[config.mk]
export PLATFORM = asap7
export DESIGN_NAME = regfile_writer
export DESIGN_NICKNAME = d
export VERILOG_FILES = /design/src/rtl/regfile_pkg.sv /design/src/rtl/regfile_wr_fifo.sv /design/src/rtl/regfile_writer.sv
export SDC_FILE = /design/constraint.sdc
export NUM_CORES = 1
export LEC_CHECK = 0
export ABC_AREA = 0
export BUFFER_PORTS_ARGS = -buffer_cell BUFx2_ASAP7_75t_R
export CORE_AREA = 1.5 1.5 19.5 19.7
export CORNER = BC
export CTS_CLUSTER_DIAMETER = 25
export CTS_CLUSTER_SIZE = 20
export DETAILED_ROUTE_END_ITERATION = 6
export DIE_AREA = 0 0 21 21.2
export GPL_TIMING_DRIVEN = 0
export SETUP_SLACK_MARGIN = 20.0
export SYNTH_ARGS = -nofsm -noshare
export SYNTH_HDL_FRONTEND = slang
export SYNTH_HIERARCHICAL = 1
export SYNTH_MINIMUM_KEEP_SIZE = 0
export SYNTH_SLANG_ARGS = --single-unit
[constraint.sdc]
# times in ps, capacitances in fF
create_clock -name clk -period 290 [get_ports clk]
set_clock_uncertainty 10 [all_clocks]
set_input_delay 29 -clock clk [delete_from_list [all_inputs] [get_ports clk]]
set_output_delay 29 -clock clk [all_outputs]
set_load 2 [all_outputs]
[src/rtl/regfile_pkg.sv]
// Shared types and defaults for the register-file write front end.
// Optional readback verification is enabled with macro REGFILE_WR_VERIFY_EN.
package regfile_pkg;

   localparam int DEF_ADDR_W = 2;
   localparam int DEF_DATA_W = 32;
   localparam int DEF_DEPTH  = 4;

   typedef struct packed {
      logic [DEF_ADDR_W-1:0] addr;
      logic [DEF_DATA_W-1:0] data;
   } wr_req_t;

   typedef enum logic [1:0] {
      IDLE   = 2'd0,
      WRITE  = 2'd1,
      VERIFY = 2'd2
   } wr_state_t;

endpackage

[src/rtl/regfile_wr_fifo.sv]
// Synchronous request FIFO for the register-file writer.
// Pointers carry one extra bit so full and empty are distinguishable.
module regfile_wr_fifo
   import regfile_pkg::*;
#(
   parameter int  DEPTH = DEF_DEPTH,
   parameter type T     = wr_req_t
) (
   input  logic clk,
   input  logic rst_n,
   input  logic i_push,
   input  T     i_din,
   input  logic i_pop,
   input  logic i_flush,
   output T     o_head,
   output logic o_full,
   output logic o_empty
);

   localparam int AW = $clog2(DEPTH);

   T            r_mem [DEPTH];
   logic [AW:0] r_wr_ptr;
   logic [AW:0] r_rd_ptr;
   logic        w_push;
   logic        w_pop;

   // A push into a full FIFO or a pop from an empty one is ignored.
   assign w_push  = i_push && !o_full;
   assign w_pop   = i_pop && !o_empty;
   assign o_empty = (r_wr_ptr == r_rd_ptr);
   assign o_full  = (r_wr_ptr[AW] != r_rd_ptr[AW]) &&
                    (r_wr_ptr[AW-1:0] == r_rd_ptr[AW-1:0]);
   assign o_head  = r_mem[r_rd_ptr[AW-1:0]];

   // Storage write; contents need no reset because the pointers gate validity.
   always_ff @(posedge clk) begin
      if (w_push) begin
         r_mem[r_wr_ptr[AW-1:0]] <= i_din;
      end
   end

   // Pointer update; flush discards everything queued.
   always_ff @(posedge clk or negedge rst_n) begin
      if (!rst_n) begin
         r_wr_ptr <= '0;
         r_rd_ptr <= '0;
      end else if (i_flush) begin
         r_wr_ptr <= '0;
         r_rd_ptr <= '0;
      end else begin
         if (w_push) r_wr_ptr <= r_wr_ptr + 1'b1;
         if (w_pop)  r_rd_ptr <= r_rd_ptr + 1'b1;
      end
   end

endmodule

[src/rtl/regfile_writer.sv]
// Write-side front end for the 4x32 register file: queues (addr, data)
// requests and drains them into the wr/wa/wd port, one per WRITE cycle.
// Macro REGFILE_WR_VERIFY_EN adds a VERIFY cycle after each write that reads
// the register back through rb_addr/rb_data and sets a sticky err on mismatch.
module regfile_writer
   import regfile_pkg::*;
#(
   parameter int ADDR_W = DEF_ADDR_W,
   parameter int DATA_W = DEF_DATA_W,
   parameter int DEPTH  = DEF_DEPTH
) (
   input  logic              clk,
   input  logic              rst_n,
   input  logic              req_valid,
   output logic              req_ready,
   input  logic [ADDR_W-1:0] req_addr,
   input  logic [DATA_W-1:0] req_data,
   input  logic              flush,
   output logic              wr,
   output logic [ADDR_W-1:0] wa,
   output logic [DATA_W-1:0] wd,
   output logic [ADDR_W-1:0] rb_addr,
   input  logic [DATA_W-1:0] rb_data,
   output logic              busy,
   output logic [7:0]        wr_count,
   output logic              err
);

   typedef struct packed {
      logic [ADDR_W-1:0] addr;
      logic [DATA_W-1:0] data;
   } req_t;

   req_t              w_push_req;
   req_t              w_head;
   logic              w_full;
   logic              w_empty;
   logic              w_push;
   logic              w_can_pop;
   logic              w_pop;

   wr_state_t         r_state;
   logic              r_wr;
   logic [ADDR_W-1:0] r_wa;
   logic [DATA_W-1:0] r_wd;
   logic [7:0]        r_wr_count;

   assign req_ready  = !w_full && !flush;
   assign w_push     = req_valid && req_ready;
   assign w_push_req = '{addr: req_addr, data: req_data};
   assign w_can_pop  = !w_empty && !flush;

`ifdef REGFILE_WR_VERIFY_EN
   logic r_err;
   // A WRITE is always followed by VERIFY, so only IDLE and VERIFY may pop.
   assign w_pop   = w_can_pop && (r_state != WRITE);
   assign rb_addr = (r_state == VERIFY) ? r_wa : '0;
   assign err     = r_err;
`else
   logic w_unused_rb;
   assign w_pop       = w_can_pop;
   assign rb_addr     = '0;
   assign err         = 1'b0;
   assign w_unused_rb = ^rb_data;
`endif

   assign wr       = r_wr;
   assign wa       = r_wa;
   assign wd       = r_wd;
   assign wr_count = r_wr_count;
   assign busy     = !w_empty || (r_state != IDLE);

   regfile_wr_fifo #(
      .DEPTH (DEPTH),
      .T     (req_t)
   ) u_fifo (
      .clk     (clk),
      .rst_n   (rst_n),
      .i_push  (w_push),
      .i_din   (w_push_req),
      .i_pop   (w_pop),
      .i_flush (flush),
      .o_head  (w_head),
      .o_full  (w_full),
      .o_empty (w_empty)
   );

   // Writer FSM with registered write-port outputs, counter and error flag.
   always_ff @(posedge clk or negedge rst_n) begin
      if (!rst_n) begin
         r_state    <= IDLE;
         r_wr       <= 1'b0;
         r_wa       <= '0;
         r_wd       <= '0;
         r_wr_count <= '0;
`ifdef REGFILE_WR_VERIFY_EN
         r_err      <= 1'b0;
`endif
      end else begin
         r_wr <= 1'b0;
         if (w_pop) begin
            r_wr <= 1'b1;
            r_wa <= w_head.addr;
            r_wd <= w_head.data;
         end
         // The register file captures the write at the edge that ends WRITE.
         if (r_state == WRITE) begin
            r_wr_count <= r_wr_count + 8'd1;
         end
         case (r_state)
            IDLE: begin
               if (w_pop) r_state <= WRITE;
            end
            WRITE: begin
`ifdef REGFILE_WR_VERIFY_EN
               r_state <= VERIFY;
`else
               r_state <= w_pop ? WRITE : IDLE;
`endif
            end
`ifdef REGFILE_WR_VERIFY_EN
            VERIFY: begin
               if (rb_data != r_wd) r_err <= 1'b1;
               r_state <= w_pop ? WRITE : IDLE;
            end
`endif
            default: r_state <= IDLE;
         endcase
      end
   end

endmodule

=== Word-level counts from Yosys, hierarchy flattened ===
Memories as Yosys holds them, arrays and structs flattened. A register that Yosys moved wholly into a read port is not among the register bits.
Cells that the tools add are included.

* Word-level logic and storage cells: 39
* Memories: 1
* Memory bits (writable): 136
* Bits in registers: 17

{| class="wikitable"
|+ Memories
! memory !! depth !! width !! read ports !! clocked after memory_dff !! write ports !! RTL line !! text
|-
| u_fifo.r_mem || 4 || 34 || 1 || 1 || 1 || regfile_wr_fifo.sv:22 || <nowiki>T r_mem [DEPTH];</nowiki>
|}

* Equal/unequal tests: 5
* Reduce and logical (&&, ||, !) cells: 15
* Mux-type cells: 10
* Add/sub/neg operators: 3

{| class="wikitable"
|+ Operators by type and width
! cell !! number
|-
| $mux W3 || 4
|-
| $add A8 B1 Y8 const B || 1
|-
| $add A3 B1 Y3 const B || 2
|-
| $logic_and A1 B1 Y1 || 6
|-
| $reduce_bool A2 Y1 || 3
|-
| $logic_not A1 Y1 || 4
|-
| $mux W1 || 4
|-
| $pmux W2 S2 || 1
|-
| $eq A3 B3 Y1 || 1
|-
| $eq A2 B1 Y1 const B || 1
|-
| $eq A2 B2 Y1 || 1
|-
| $logic_not A2 Y1 || 1
|-
| $mux W2 || 1
|-
| $ne A2 B1 Y1 const B || 1
|-
| $logic_or A1 B1 Y1 || 1
|-
| $ne A1 B1 Y1 || 1
|}

=== Depth between registers and ports, before layout ===
Gate-level depths: netlist of run 1.

* Word-level depth: 8
* Gate-level depth with buffers: 11

=== Hierarchy ===
The synthesis of run 1 kept the hierarchy.

{| class="wikitable"
|+ By module, submodules not included
! module !! area each (um^2) !! seq. area each (um^2) !! times used !! cells each
|-
| regfile_wr_fifo || 99.640 || 41.932 || 1 || 800
|-
| regfile_writer || 27.702 || 16.680 || 1 || 187
|}

=== Least setup slack after synthesis of run 1 ===
Ideal clock, no wire load.

* Kind: flip-flop to flip-flop
* Start point: register u_fifo.r_rd_ptr[2]
* End point: memory u_fifo/r_mem[0][0] in the netlist's numbering
* Stages on the path, launching flop included: 10
* Arrival: 239.1 ps
* Library setup time: 15.0 ps
* Path slack: 25.8 ps
* Cells stage by stage: DFFASRHQNx1 -> XOR2x2 -> AND3x1 -> NOR2x1 -> AND2x2 -> NAND3x1 -> AO31x2 -> BUFx2 -> BUFx3 -> OA21x2

* Cells in the longest elaborated chain, start to end: 8

{| class="wikitable"
|+ Ends and longest elaborated chain
! element !! RTL line !! text
|-
| from (decl) || regfile_wr_fifo.sv:24 || <nowiki>logic [AW:0] r_rd_ptr;</nowiki>
|-
| from (signal assigned) || regfile_wr_fifo.sv:53 || <nowiki>if (w_pop) r_rd_ptr <= r_rd_ptr + 1'b1;</nowiki>
|-
| $ne A1 B1 Y1 || regfile_wr_fifo.sv:32 || <nowiki>assign o_full = (r_wr_ptr[AW] != r_rd_ptr[AW]) &&</nowiki>
|-
| $logic_and A1 B1 Y1 || regfile_wr_fifo.sv:32 ||
|-
| named net w_full || regfile_writer.sv:36 || <nowiki>logic w_full;</nowiki>
|-
| $logic_not A1 Y1 || regfile_writer.sv:48 || <nowiki>assign req_ready = !w_full && !flush;</nowiki>
|-
| $logic_and A1 B1 Y1 || regfile_writer.sv:48 ||
|-
| named net req_ready || regfile_writer.sv:15 || <nowiki>output logic req_ready,</nowiki>
|-
| $logic_and A1 B1 Y1 || regfile_writer.sv:49 || <nowiki>assign w_push = req_valid && req_ready;</nowiki>
|-
| named net w_push || regfile_writer.sv:38 || <nowiki>logic w_push;</nowiki>
|-
| $logic_and A1 B1 Y1 || regfile_wr_fifo.sv:29 || <nowiki>assign w_push = i_push && !o_full;</nowiki>
|-
| $mux W1 || regfile_wr_fifo.sv:38 || <nowiki>if (w_push) begin</nowiki>
|-
| $mux W1 (implied by the code) || regfile_wr_fifo.sv:39 || <nowiki>r_mem[r_wr_ptr[AW-1:0]] <= i_din;</nowiki>
|-
| to (decl) || regfile_wr_fifo.sv:22 ||
|}

The timed path passes the listed nets, and every way through them passes these cells.

=== Worst setup path in the final report of run 1 ===
* Start point: register u_fifo.r_rd_ptr[1]
* End point: register u_fifo.r_rd_ptr[1]

* Cells in the longest elaborated chain, start to end: 5
* Elaborated cells between the ends (all ways): 8
* Classes of those cells: add/sub (1); eq/ne (1); mux (2); reduce/logical (4)

{| class="wikitable"
|+ Ends and longest elaborated chain
! element !! RTL line !! text
|-
| $eq A3 B3 Y1 || regfile_wr_fifo.sv:31 || <nowiki>assign o_empty = (r_wr_ptr == r_rd_ptr);</nowiki>
|-
| named net w_empty || regfile_writer.sv:37 || <nowiki>logic w_empty;</nowiki>
|-
| $logic_not A1 Y1 || regfile_writer.sv:51 || <nowiki>assign w_can_pop = !w_empty && !flush;</nowiki>
|-
| $logic_and A1 B1 Y1 || regfile_writer.sv:51 ||
|-
| named net w_can_pop || regfile_writer.sv:39 || <nowiki>logic w_can_pop;</nowiki>
|-
| $logic_and A1 B1 Y1 || regfile_wr_fifo.sv:30 || <nowiki>assign w_pop = i_pop && !o_empty;</nowiki>
|-
| $reduce_bool A2 Y1 (no line) || -- ||
|}

The timed path passes the listed nets, and every way through them passes these cells. The select of a mux whose other input is x is not followed.
A chain may end at the register's enable or synchronous reset.

==> key figures, run 1 <==
Setup path
  • Worst stage delay on the critical path: 43 ps
  • Critical path launch point type: flip-flop
  • CP Class: flip-flop to flip-flop
  • Worst-path cell chain: BUFx6f, XNOR2x1, AND3x2, NOR2x1, BUFx4f, BUFx4f, OA31x2, NAND2x1, AND3x1
  • Largest fanout on the critical path: 11
  • WP buf/inv: 3
  • Most used cell, CP: BUFx4f
  • CP Data Arrival Time: 305 ps
  • Slowest stage cell, crit path: DFFASRHQNx1
  • Worst EP required: 331 ps
  • Top delay family on crit path: simple AND/OR/NAND/NOR gates
  • Worst setup EP type: flip-flop

Floorplan
  • Initial Utilization: 0.397
  • Die H: 21.2 microns
  • Core Area: 320 sq um
  • # rows: 66
  • Die X: 21 microns
  • Die Area: 445 sq um
  • IO Pins: 118

Finish
  • Antenna diode count: 0
  • Fillers: 1729
  • Multi-input gate area: 55.1 sq um
  • Finished layout cell area: 155 sq um
  • Register area: 58.6 sq um
  • Ratio of cells with drive above 1 in the final layout: 0.375
  • Final #Nets: 1328
  • Layout area overhead: 21.4%

STA
  • Final hold violations: 0
  • Max-Slew Margin vs Limit: 0.419
  • Tightest Pin Transition: 186 ps
  • Unrepaired setup endpoints after global routing: true
  • Min Tclk post-route: 264 ps
  • Achievable frequency: 3790 MHz
  • Final Setup Violations: 0
  • Fin. max-slew vios: 0
  • Final Cycle Share: 0.910
  • WHS: 0.404 ps

Route
  • WL/cell: 2.22 microns
  • Drt pass-1 iters: 3
  • Vias per inst: 6.77
  • Iter 0 DRT Violations: 144
  • Post-route ant nets: 0
  • Routed wire length: 3120 microns
  • M4 Wirelength: 201 microns
  • Highest metal used: M5
  • Number of remaining DRC errors: 0
  • Via count: 9496
  • Wl on M2: 1380 microns
  • Routed M3 length: 1470 microns

Pwr
  • Seq pwr share: 0.453
  • Pleak: 89.9 nW
  • Maximum vdd drop: 4810 uV
  • Clock share of power: 0.240
  • Comb pwr share: 0.307
  • Int Power: 0.00242 W
  • P per Cell Area: 22500 nW/um^2
  • Net switching power: 0.00106 W
  • Sw Ratio: 0.305

Logic synthesis
  • Main combinational cell family by area after synthesis: compound AO/OA/AOI/OAI gates
  • Count leader, synth: INVx1
  • Mapped Avg Cell Area: 0.129 sq um
  • Synth top area cells: DFFHQNx1, DFFASRHQNx1, AO21x1
  • Warnings, synthesis: 33
  • Simple-Gate Fraction of Synth Area: 0.195
  • FF+latch count, synth: 186
  • Top FF cell, synth: DFFHQNx1
  • Synth cell count leaders: INVx1, AO21x1, DFFHQNx1, NAND2x1, OA21x2
  • Share of the synthesized area in the top cell type: 0.311
  • Mapped Cells: 987
  • Asr flop ratio synth: 0.269
  • Compound-Gate Fraction of Synth Area: 0.221
  • Biggest area consumer among synthesized cells: DFFHQNx1
  • Synthesized area: 127 sq um
  • Synth cell types: 30
  • Seq/Total Area, Yosys: 0.460
  • XOR/XNOR Fraction of Synth Area: 0.0168
  • Post-synthesis adder-cell area fraction: 0

Run status
  • Outcome: finished, final reports clean

Placement
  • Post-placement cell area: 139 sq um
  • Port Buffers: 82
  • Hpwl dp: 2060 microns
  • Placer Congestion: 0.558

Clock tree
  • Clock slew at reported path FFs: 14 ps
  • # H-tree levels: 4
  • Clk Latency, worst-skew pair: 65 ps
  • Max clock buf depth: 2
  • Clock Tree Root: BUFx4
  • CTS tree: done
  • TritonCTS buffer count: 17
  • Clock sink count: 186

GRT
  • Global route overflow: 0
  • Largest net degree at the start of global routing: 51
  • Vias in the first global route: 8876
  • Gr usage total: 0.0851
  • First-pass GRT wire length: 4790 microns

Flow run
  • Max Cap Violations: 0

Min path
  • Hold/Removal Path Class: input port to asynchronous set/reset pin
## logic make-up after synthesis
| family | Yosys count |
|---|---|
| AOI/OAI and AO/OA | 285 |
| DFF | 186 |
| and+or+nand+nor | 264 |
| xor gates and xnor gates | 13 |
| buffers and inverters | 236 |
| other | 3 |
## sequential cells by signal, summed over array words and instances (netlist names)
name	cells
r_state	1
u_fifo/r_mem	136
u_fifo/r_rd_ptr	3
u_fifo/r_wr_ptr	3
wa	2
wd	32
wr	1
wr_count	8
## what timing repair did
item                                    4_1_cts  5_1_grt
pin swaps                                     2        1
setup buffers                                 5        3
gates resized for setup                       6        4
hold buffers                                112        0
endpoints found under the hold margin       181        0
endpoints found under the setup margin       82       77
## path summary, 6_finish.rpt
kind	start	end	slack (ps)	depth (start not counted)
setup / recovery	u_fifo/r_rd_ptr[1]	u_fifo/r_rd_ptr[1]	26	9
hold / removal	rst_n	wd[5]	0.4	2
setup reg to reg	u_fifo/r_rd_ptr[1]	u_fifo/r_rd_ptr[1]	26	9
hold reg to reg	wr_count[7]	wr_count[7]	32	2
max in group asynchronous	rst_n	wd[22]	230	2
min in group clk	req_data[8]	u_fifo/r_mem[0][8]	9	5
## layout by cell type, fill, tap and decap left out, types with 4 or more instances in the layout
master	Yosys	final
AO21x1	138	138
INVx1	152	152
TIEHIx1	2	50
XNOR2x2	6	6
DFFHQNx1	136	136
NAND2x1	104	104
BUFx2	67	260
BUFx3	8	11
BUFx4f	0	5
OA21x2	104	104
OA211x2	34	34
DFFASRHQNx1	50	50
OR3x1	4	4
AND4x1	69	69
NOR2x1	38	38
BUFx6f	9	10
INVx5	0	4
OR4x1	36	36
BUFx10	0	16
## layer usage
| layer | vias up | track usage |
|---|---|---|
| M7 | - | 0 |
| M6 | 0 | 0 |
| M5 | 0 | 0.0186 |
| M4 | 65 | 0.0169 |
| M3 | 468 | 0.168 |
| M2 | 5198 | 0.211 |
| M1 | 3765 | - |
## through the flow
| step | util | worst slack (ps) | std cells | setup TNS (ps) | total power, W |
|---|---|---|---|---|---|
| 2_1_floorplan | - | 25.8 | 1037 | 0 | 0.00240 |
| 5_1_grt | 0.483 | 17.7 | 1403 | 0 | 0.00359 |
| 3_3_place_gp | 0.435 | -0.651 | 1251 | -2.57 | 0.00263 |
| 4_1_cts | 0.481 | 22.5 | 1400 | 0 | 0.00350 |
| 3_5_place_dp | 0.435 | -0.635 | 1251 | -2.19 | 0.00264 |
| 6_report | 0.483 | 26.0 | 1403 | 0 | 0.00348 |
## layout make-up
class,count,share of cell area
multi-input cells,562,0.356
plain buffers,84,0.0460
clock buffers,20,0.0263
inverters,152,0.0430
clock inverters,12,0.0133
tie cells,53,0.0150
flip-flops and latches,186,0.379
repair buffers,202,0.0960
well taps,132,0.0249
## power by group through the flow
stage,Combinational (W),Sequential [W],Clock (W)
global route,0.00113,0.00160,0.000869
global placement,0.00102,0.00161,0
detailed placement,0.00103,0.00161,0
CTS,0.00107,0.00158,0.000840
floorplan,0.000812,0.00159,0
finish,0.00107,0.00158,0.000836
(Power assumes the default switching activity.)
==> run 2: changes to the inputs <==
clock period = 260 ps   (was 290 ps; I/O delays follow)
==> key figures, run 2 (synthesis gave the netlist of run 1 again) <==
Floorplan
  • Die Area: 445 sq um
  • Die H: 21.2 microns
  • Initial Utilization: 0.397
  • # rows: 66
  • IO Pins: 118
  • Die X: 21 microns
  • Core Area: 320 sq um

Finish
  • Layout area overhead: 26.6%
  • Most common cell after layout, fill and taps aside: BUFx2
  • Final #Nets: 1355
  • Max FFs per register: 136
  • Most frequent cells in the layout: BUFx2, INVx1, AO21x1
  • Finished layout cell area: 161 sq um
  • Antenna diode count: 0
  • Ratio of cells with drive above 1 in the final layout: 0.396

Min path
  • Hold/Removal Path Class: input port to flip-flop

Placement
  • Placer Congestion: 0.552
  • Port Buffers: 82
  • Post-placement cell area: 140 sq um
  • Hpwl dp: 2060 microns

STA
  • Final hold violations: 0
  • Tightest Pin Transition: 193 ps
  • Achievable frequency: 4040 MHz
  • Max-Slew Margin vs Limit: 0.396
  • Min Tclk post-route: 248 ps
  • Unrepaired setup endpoints after global routing: true
  • Final Cycle Share: 0.953
  • Fin. max-slew vios: 0
  • Final Setup Violations: 0

Flow run
  • Max Cap Violations: 0

Setup path
  • Worst-path cell chain: XOR2x2, AND3x1, NOR2x1, AND2x4, OA31x2, AND3x4, BUFx12f, BUFx6f, OA21x2
  • Worst stage delay on the critical path: 47 ps
  • CP Class: flip-flop to flip-flop
  • Largest fanout on the critical path: 7
  • WP buf/inv: 2
  • Top delay family on crit path: simple AND/OR/NAND/NOR gates
  • Critical path launch point type: flip-flop
  • R2R Setup Slk: 12 ps
  • CP Data Arrival Time: 298 ps
  • Worst setup EP type: flip-flop
  • Slowest stage cell, crit path: DFFASRHQNx1
  • Worst EP required: 310 ps

Pwr
  • Power, Total: 0.00393 W
  • Pleak: 100 nW
  • P per Cell Area: 24400 nW/um^2
  • Maximum vdd drop: 6300 uV

GRT
  • First-pass GRT wire length: 4800 microns
  • Largest net degree at the start of global routing: 50
  • Global route overflow: 0
  • Vias in the first global route: 8919
  • Gr usage total: 0.0857

Clock tree
  • Clock slew at reported path FFs: 22 ps
  • TritonCTS buffer count: 17
  • Clock sink count: 186
  • Clock Tree Root: BUFx4
  • Max clock buf depth: 2
  • Clk Latency, worst-skew pair: 67 ps
  • # H-tree levels: 4
  • CTS tree: done

Route
  • Vias per inst: 6.89
  • Wl on M2: 1350 microns
  • M4 Wirelength: 252 microns
  • Post-route ant nets: 0
  • Number of remaining DRC errors: 0
  • Routed wire length: 3210 microns
  • Routed M3 length: 1520 microns
  • Highest metal used: M5
  • Via count: 9847
  • WL/cell: 2.24 microns
  • Iter 0 DRT Violations: 168
  • Drt pass-1 iters: 4

Run status
  • Outcome: finished, final reports clean
-- run 2: cell types whose count changed in the layout (fill, tap and decap cells not counted), moves of 3 or more --
cell / delta
NAND2x2: +8
BUFx2: -16
INVx6: +4
BUFx6f: +15
BUFx4f: -4
NAND2x1: -8
INVx4: -3
BUFx12f: +14
BUFx3: +18
-- run 2: timing repair --
action,in CTS,in global routing
pin swaps,8,6
resized for setup,56,12
hold buffers,108,0
hold endpoints to repair,181,0
setup buffers,29,1
endpoints found under the setup margin,144,147
cloned,5,4
-- run 2: area by class of cell --
type / count / area [sq um]
clock inverter: 13 / 2.33
clock buffer: 19 / 3.83
buffer: 84 / 9.52
tap: 132 / 3.85
tie: 53 / 2.32
sequential: 186 / 58.6
timing repair buffer: 229 / 18.2
fill: 1771 / 159
inverter: 152 / 6.66
multi-input combinational: 562 / 55.9
-- run 2: worst min-delay path, stage by stage --
cell    delay [ps]
BUFx2           10
BUFx2           12
BUFx2           12
BUFx2           15
OA21x2          17
-- run 2: path summary, 6_finish.rpt --
path,start,to,depth (start not counted)
worst min-delay path,req_data[7],u_fifo/r_mem[0][7],5
worst min register to register,wr_count[7],wr_count[7],2
worst max register to register,u_fifo/r_wr_ptr[2],u_fifo/r_mem[3][29],9
min in group asynchronous,rst_n,wd[26],3
max in group asynchronous,rst_n,wd[27],4
worst max-delay path,u_fifo/r_wr_ptr[2],u_fifo/r_mem[3][29],9
-- run 2: report_power, final --
group / leakage, nW / internal, W / total (W) / switching, W
clock network: 4.94 / 0.000461 / 0.000941 / 0.000479
logic: 68.5 / 0.000688 / 0.00122 / 0.000532
registers: 27.0 / 0.00156 / 0.00177 / 0.000206
-- run 2: per-stage QoR --
step / setup slack [ps] / utilization / TNS, ps / std cells / hold slack [ps]
floorplan: 3.16 / - / 0 / 1037 / -0.903
global placement: -17.2 / 0.437 / -1327 / 1251 / 32.1
detailed placement: -17.5 / 0.437 / -1427 / 1251 / 32.4
CTS: 12.9 / 0.500 / 0 / 1425 / 1.56
global route: 4.77 / 0.503 / 0 / 1430 / 0.334
finish: 12.2 / 0.503 / 0 / 1430 / 1.46
-- run 2: layer usage --
| layer | GRT usage | vias to the layer above |
|---|---|---|
| M7 | 0 | - |
| M6 | 0 | 0 |
| M5 | 0.0206 | 0 |
| M4 | 0.0182 | 72 |
| M3 | 0.170 | 545 |
| M2 | 0.209 | 5410 |
| M1 | - | 3820 |
==> run 3: changes to the inputs <==
CORE_AREA = 1.5 1.5 18.7 20.6   (was 1.5 1.5 19.5 19.7)
DIE_AREA = 0 0 20.2 22.1   (was 0 0 21 21.2)
==> key figures, run 3 (synthesis gave the netlist of run 1 again) <==
Run status
  • Outcome: finished, final reports clean

Floorplan
  • Die H: 22.1 microns
  • Die Area: 446 sq um
  • # rows: 70
  • Die X: 20.2 microns
  • Initial Utilization: 0.392
  • Core Area: 325 sq um
  • IO Pins: 118

Finish
  • Final #Nets: 1356
  • Fin util: 0.497
  • Max FFs per register: 136
  • Most frequent cells in the layout: BUFx2, INVx1, AO21x1
  • Layout area overhead: 26.6%
  • Antenna diode count: 0
  • Most common cell after layout, fill and taps aside: BUFx2
  • Final Non-Filler Cells: 1439
  • Ratio of cells with drive above 1 in the final layout: 0.400

Route
  • Number of remaining DRC errors: 0
  • Routed wire length: 3200 microns
  • WL/cell: 2.22 microns
  • Via count: 9757
  • Vias per inst: 6.78
  • Drt pass-1 iters: 4
  • Iter 0 DRT Violations: 179
  • Post-route ant nets: 0

Setup path
  • Reg2reg path depth: 9
  • Worst EP required: 305 ps
  • CP Class: flip-flop to flip-flop
  • RR Endpoint: u_fifo/r_mem[3][32]
  • CP Data Arrival Time: 296 ps
  • FF-to-FF Start: u_fifo/r_rd_ptr[0]
  • Worst-path cell chain: XNOR2x2, AND3x1, NOR2x1, AND2x4, OA31x2, AND3x1, BUFx6f, BUFx6f, OA21x2
  • Worst stage delay on the critical path: 46 ps
  • Critical path launch point type: flip-flop
  • Largest fanout on the critical path: 7
  • Worst setup EP type: flip-flop
  • R2R Setup Slk: 9 ps
  • Top delay family on crit path: simple AND/OR/NAND/NOR gates
  • WP buf/inv: 2
  • Slowest stage cell, crit path: DFFASRHQNx1

STA
  • Fin. max-slew vios: 0
  • Final hold violations: 0
  • Final Worst Setup Slack: 8.75 ps
  • Final Setup Violations: 0
  • Unrepaired setup endpoints after global routing: true
  • Tightest Pin Transition: 170 ps
  • Achievable frequency: 3980 MHz
  • Min Tclk post-route: 251 ps
  • Max-Slew Margin vs Limit: 0.469
  • Final Cycle Share: 0.966

GRT
  • First-pass GRT wire length: 4790 microns
  • Grt peak-use layer: M2
  • Vias in the first global route: 8928
  • M2 usage: 0.200
  • Global Route M3 Usage: 0.178
  • Largest net degree at the start of global routing: 42
  • M4 GRT Util: 0.0169
  • Global route overflow: 0
  • Gr usage total: 0.0854

Pwr
  • Pleak: 100 nW
  • Power, Total: 0.00390 W
  • Maximum vdd drop: 5690 uV
  • P per Cell Area: 24200 nW/um^2

Clock tree
  • Clock slew at reported path FFs: 14 ps
  • Clock Tree Root: BUFx4
  • # H-tree levels: 4
  • Max clock buf depth: 2
  • CTS tree: done
  • Clock sink count: 186
  • TritonCTS buffer count: 17
  • Clk Latency, worst-skew pair: 65 ps

Placement
  • Place WS: -17.1 ps
  • Hpwl dp: 2060 microns
  • Placer Congestion: 0.568
  • Inst Count DP: 1259
  • Port Buffers: 82

Min path
  • Hold/Removal Path Class: input port to asynchronous set/reset pin

Flow run
  • Max Cap Violations: 0
-- run 3: cell types whose count changed in the layout (fill, tap and decap cells not counted), sizes merged --
cell | before | now
BUF | 332 | 334
CKINVDC | 4 | 3
-- run 3: how the worst max path moves through the flow --
| stage | depth (start not counted) | from | end |
|---|---|---|---|
| after floorplan | 10 | u_fifo/r_rd_ptr[2] | u_fifo/r_mem[1][24] |
| after global placement | 10 | u_fifo/r_rd_ptr[2] | u_fifo/r_mem[1][24] |
| after detailed placement | 10 | u_fifo/r_rd_ptr[2] | u_fifo/r_mem[1][24] |
| after CTS | 11 | u_fifo/r_rd_ptr[1] | u_fifo/r_wr_ptr[1] |
| after global routing | 11 | u_fifo/r_rd_ptr[1] | u_fifo/r_wr_ptr[1] |
| final | 9 | u_fifo/r_rd_ptr[0] | u_fifo/r_mem[3][32] |
-- run 3: what timing repair did --
action / 4_1_cts / 5_1_grt
hold buffers: 111 / 0
cloned: 5 / 4
hold endpoints to repair: 186 / 0
endpoints found under the setup margin: 144 / 142
pin swaps: 18 / 18
setup buffers: 26 / 2
resized for setup: 43 / 32
-- run 3: per-layer routing --
layer	part of all wire	vias to the layer above	wire, microns
M3	0.49	504	1580
M1	-	3821	-
M6	0	0	0
M7	0	-	0
M2	0.41	5344	1320
M4	0.071	88	226
M5	0.024	0	76
-- run 3: cell type report --
type	count	area, sq um
multi-input combinational	562	56.1
tap	140	4.08
buffer	84	9.20
fill	1790	163
clock buffer	20	3.85
tie	53	2.32
inverter	152	6.66
clock inverter	12	1.92
sequential	186	58.6
timing repair buffer	230	18.5
-- run 3: report_power, final --
group | switching [W] | internal [W]
Clock | 0.000456 | 0.000450
Combinational | 0.000536 | 0.000693
Sequential | 0.000207 | 0.00156
Total | 0.00120 | 0.00270
-- run 3: through the flow --
| stage | area [sq um] | hold slack [ps] | TNS [ps] |
|---|---|---|---|
| finish | 161 | 0.755 | 0 |
| detailed placement | 140 | 31.9 | -1409 |
| floorplan | 130 | -0.903 | 0 |
| CTS | 159 | 0.399 | 0 |
| global route | 161 | 0.720 | 0 |
| global placement | 140 | 31.9 | -1445 |
-- run 3: worst min-delay path: stages --
cell   delay, ps
BUFx2         10
BUFx2         11
BUFx2         51
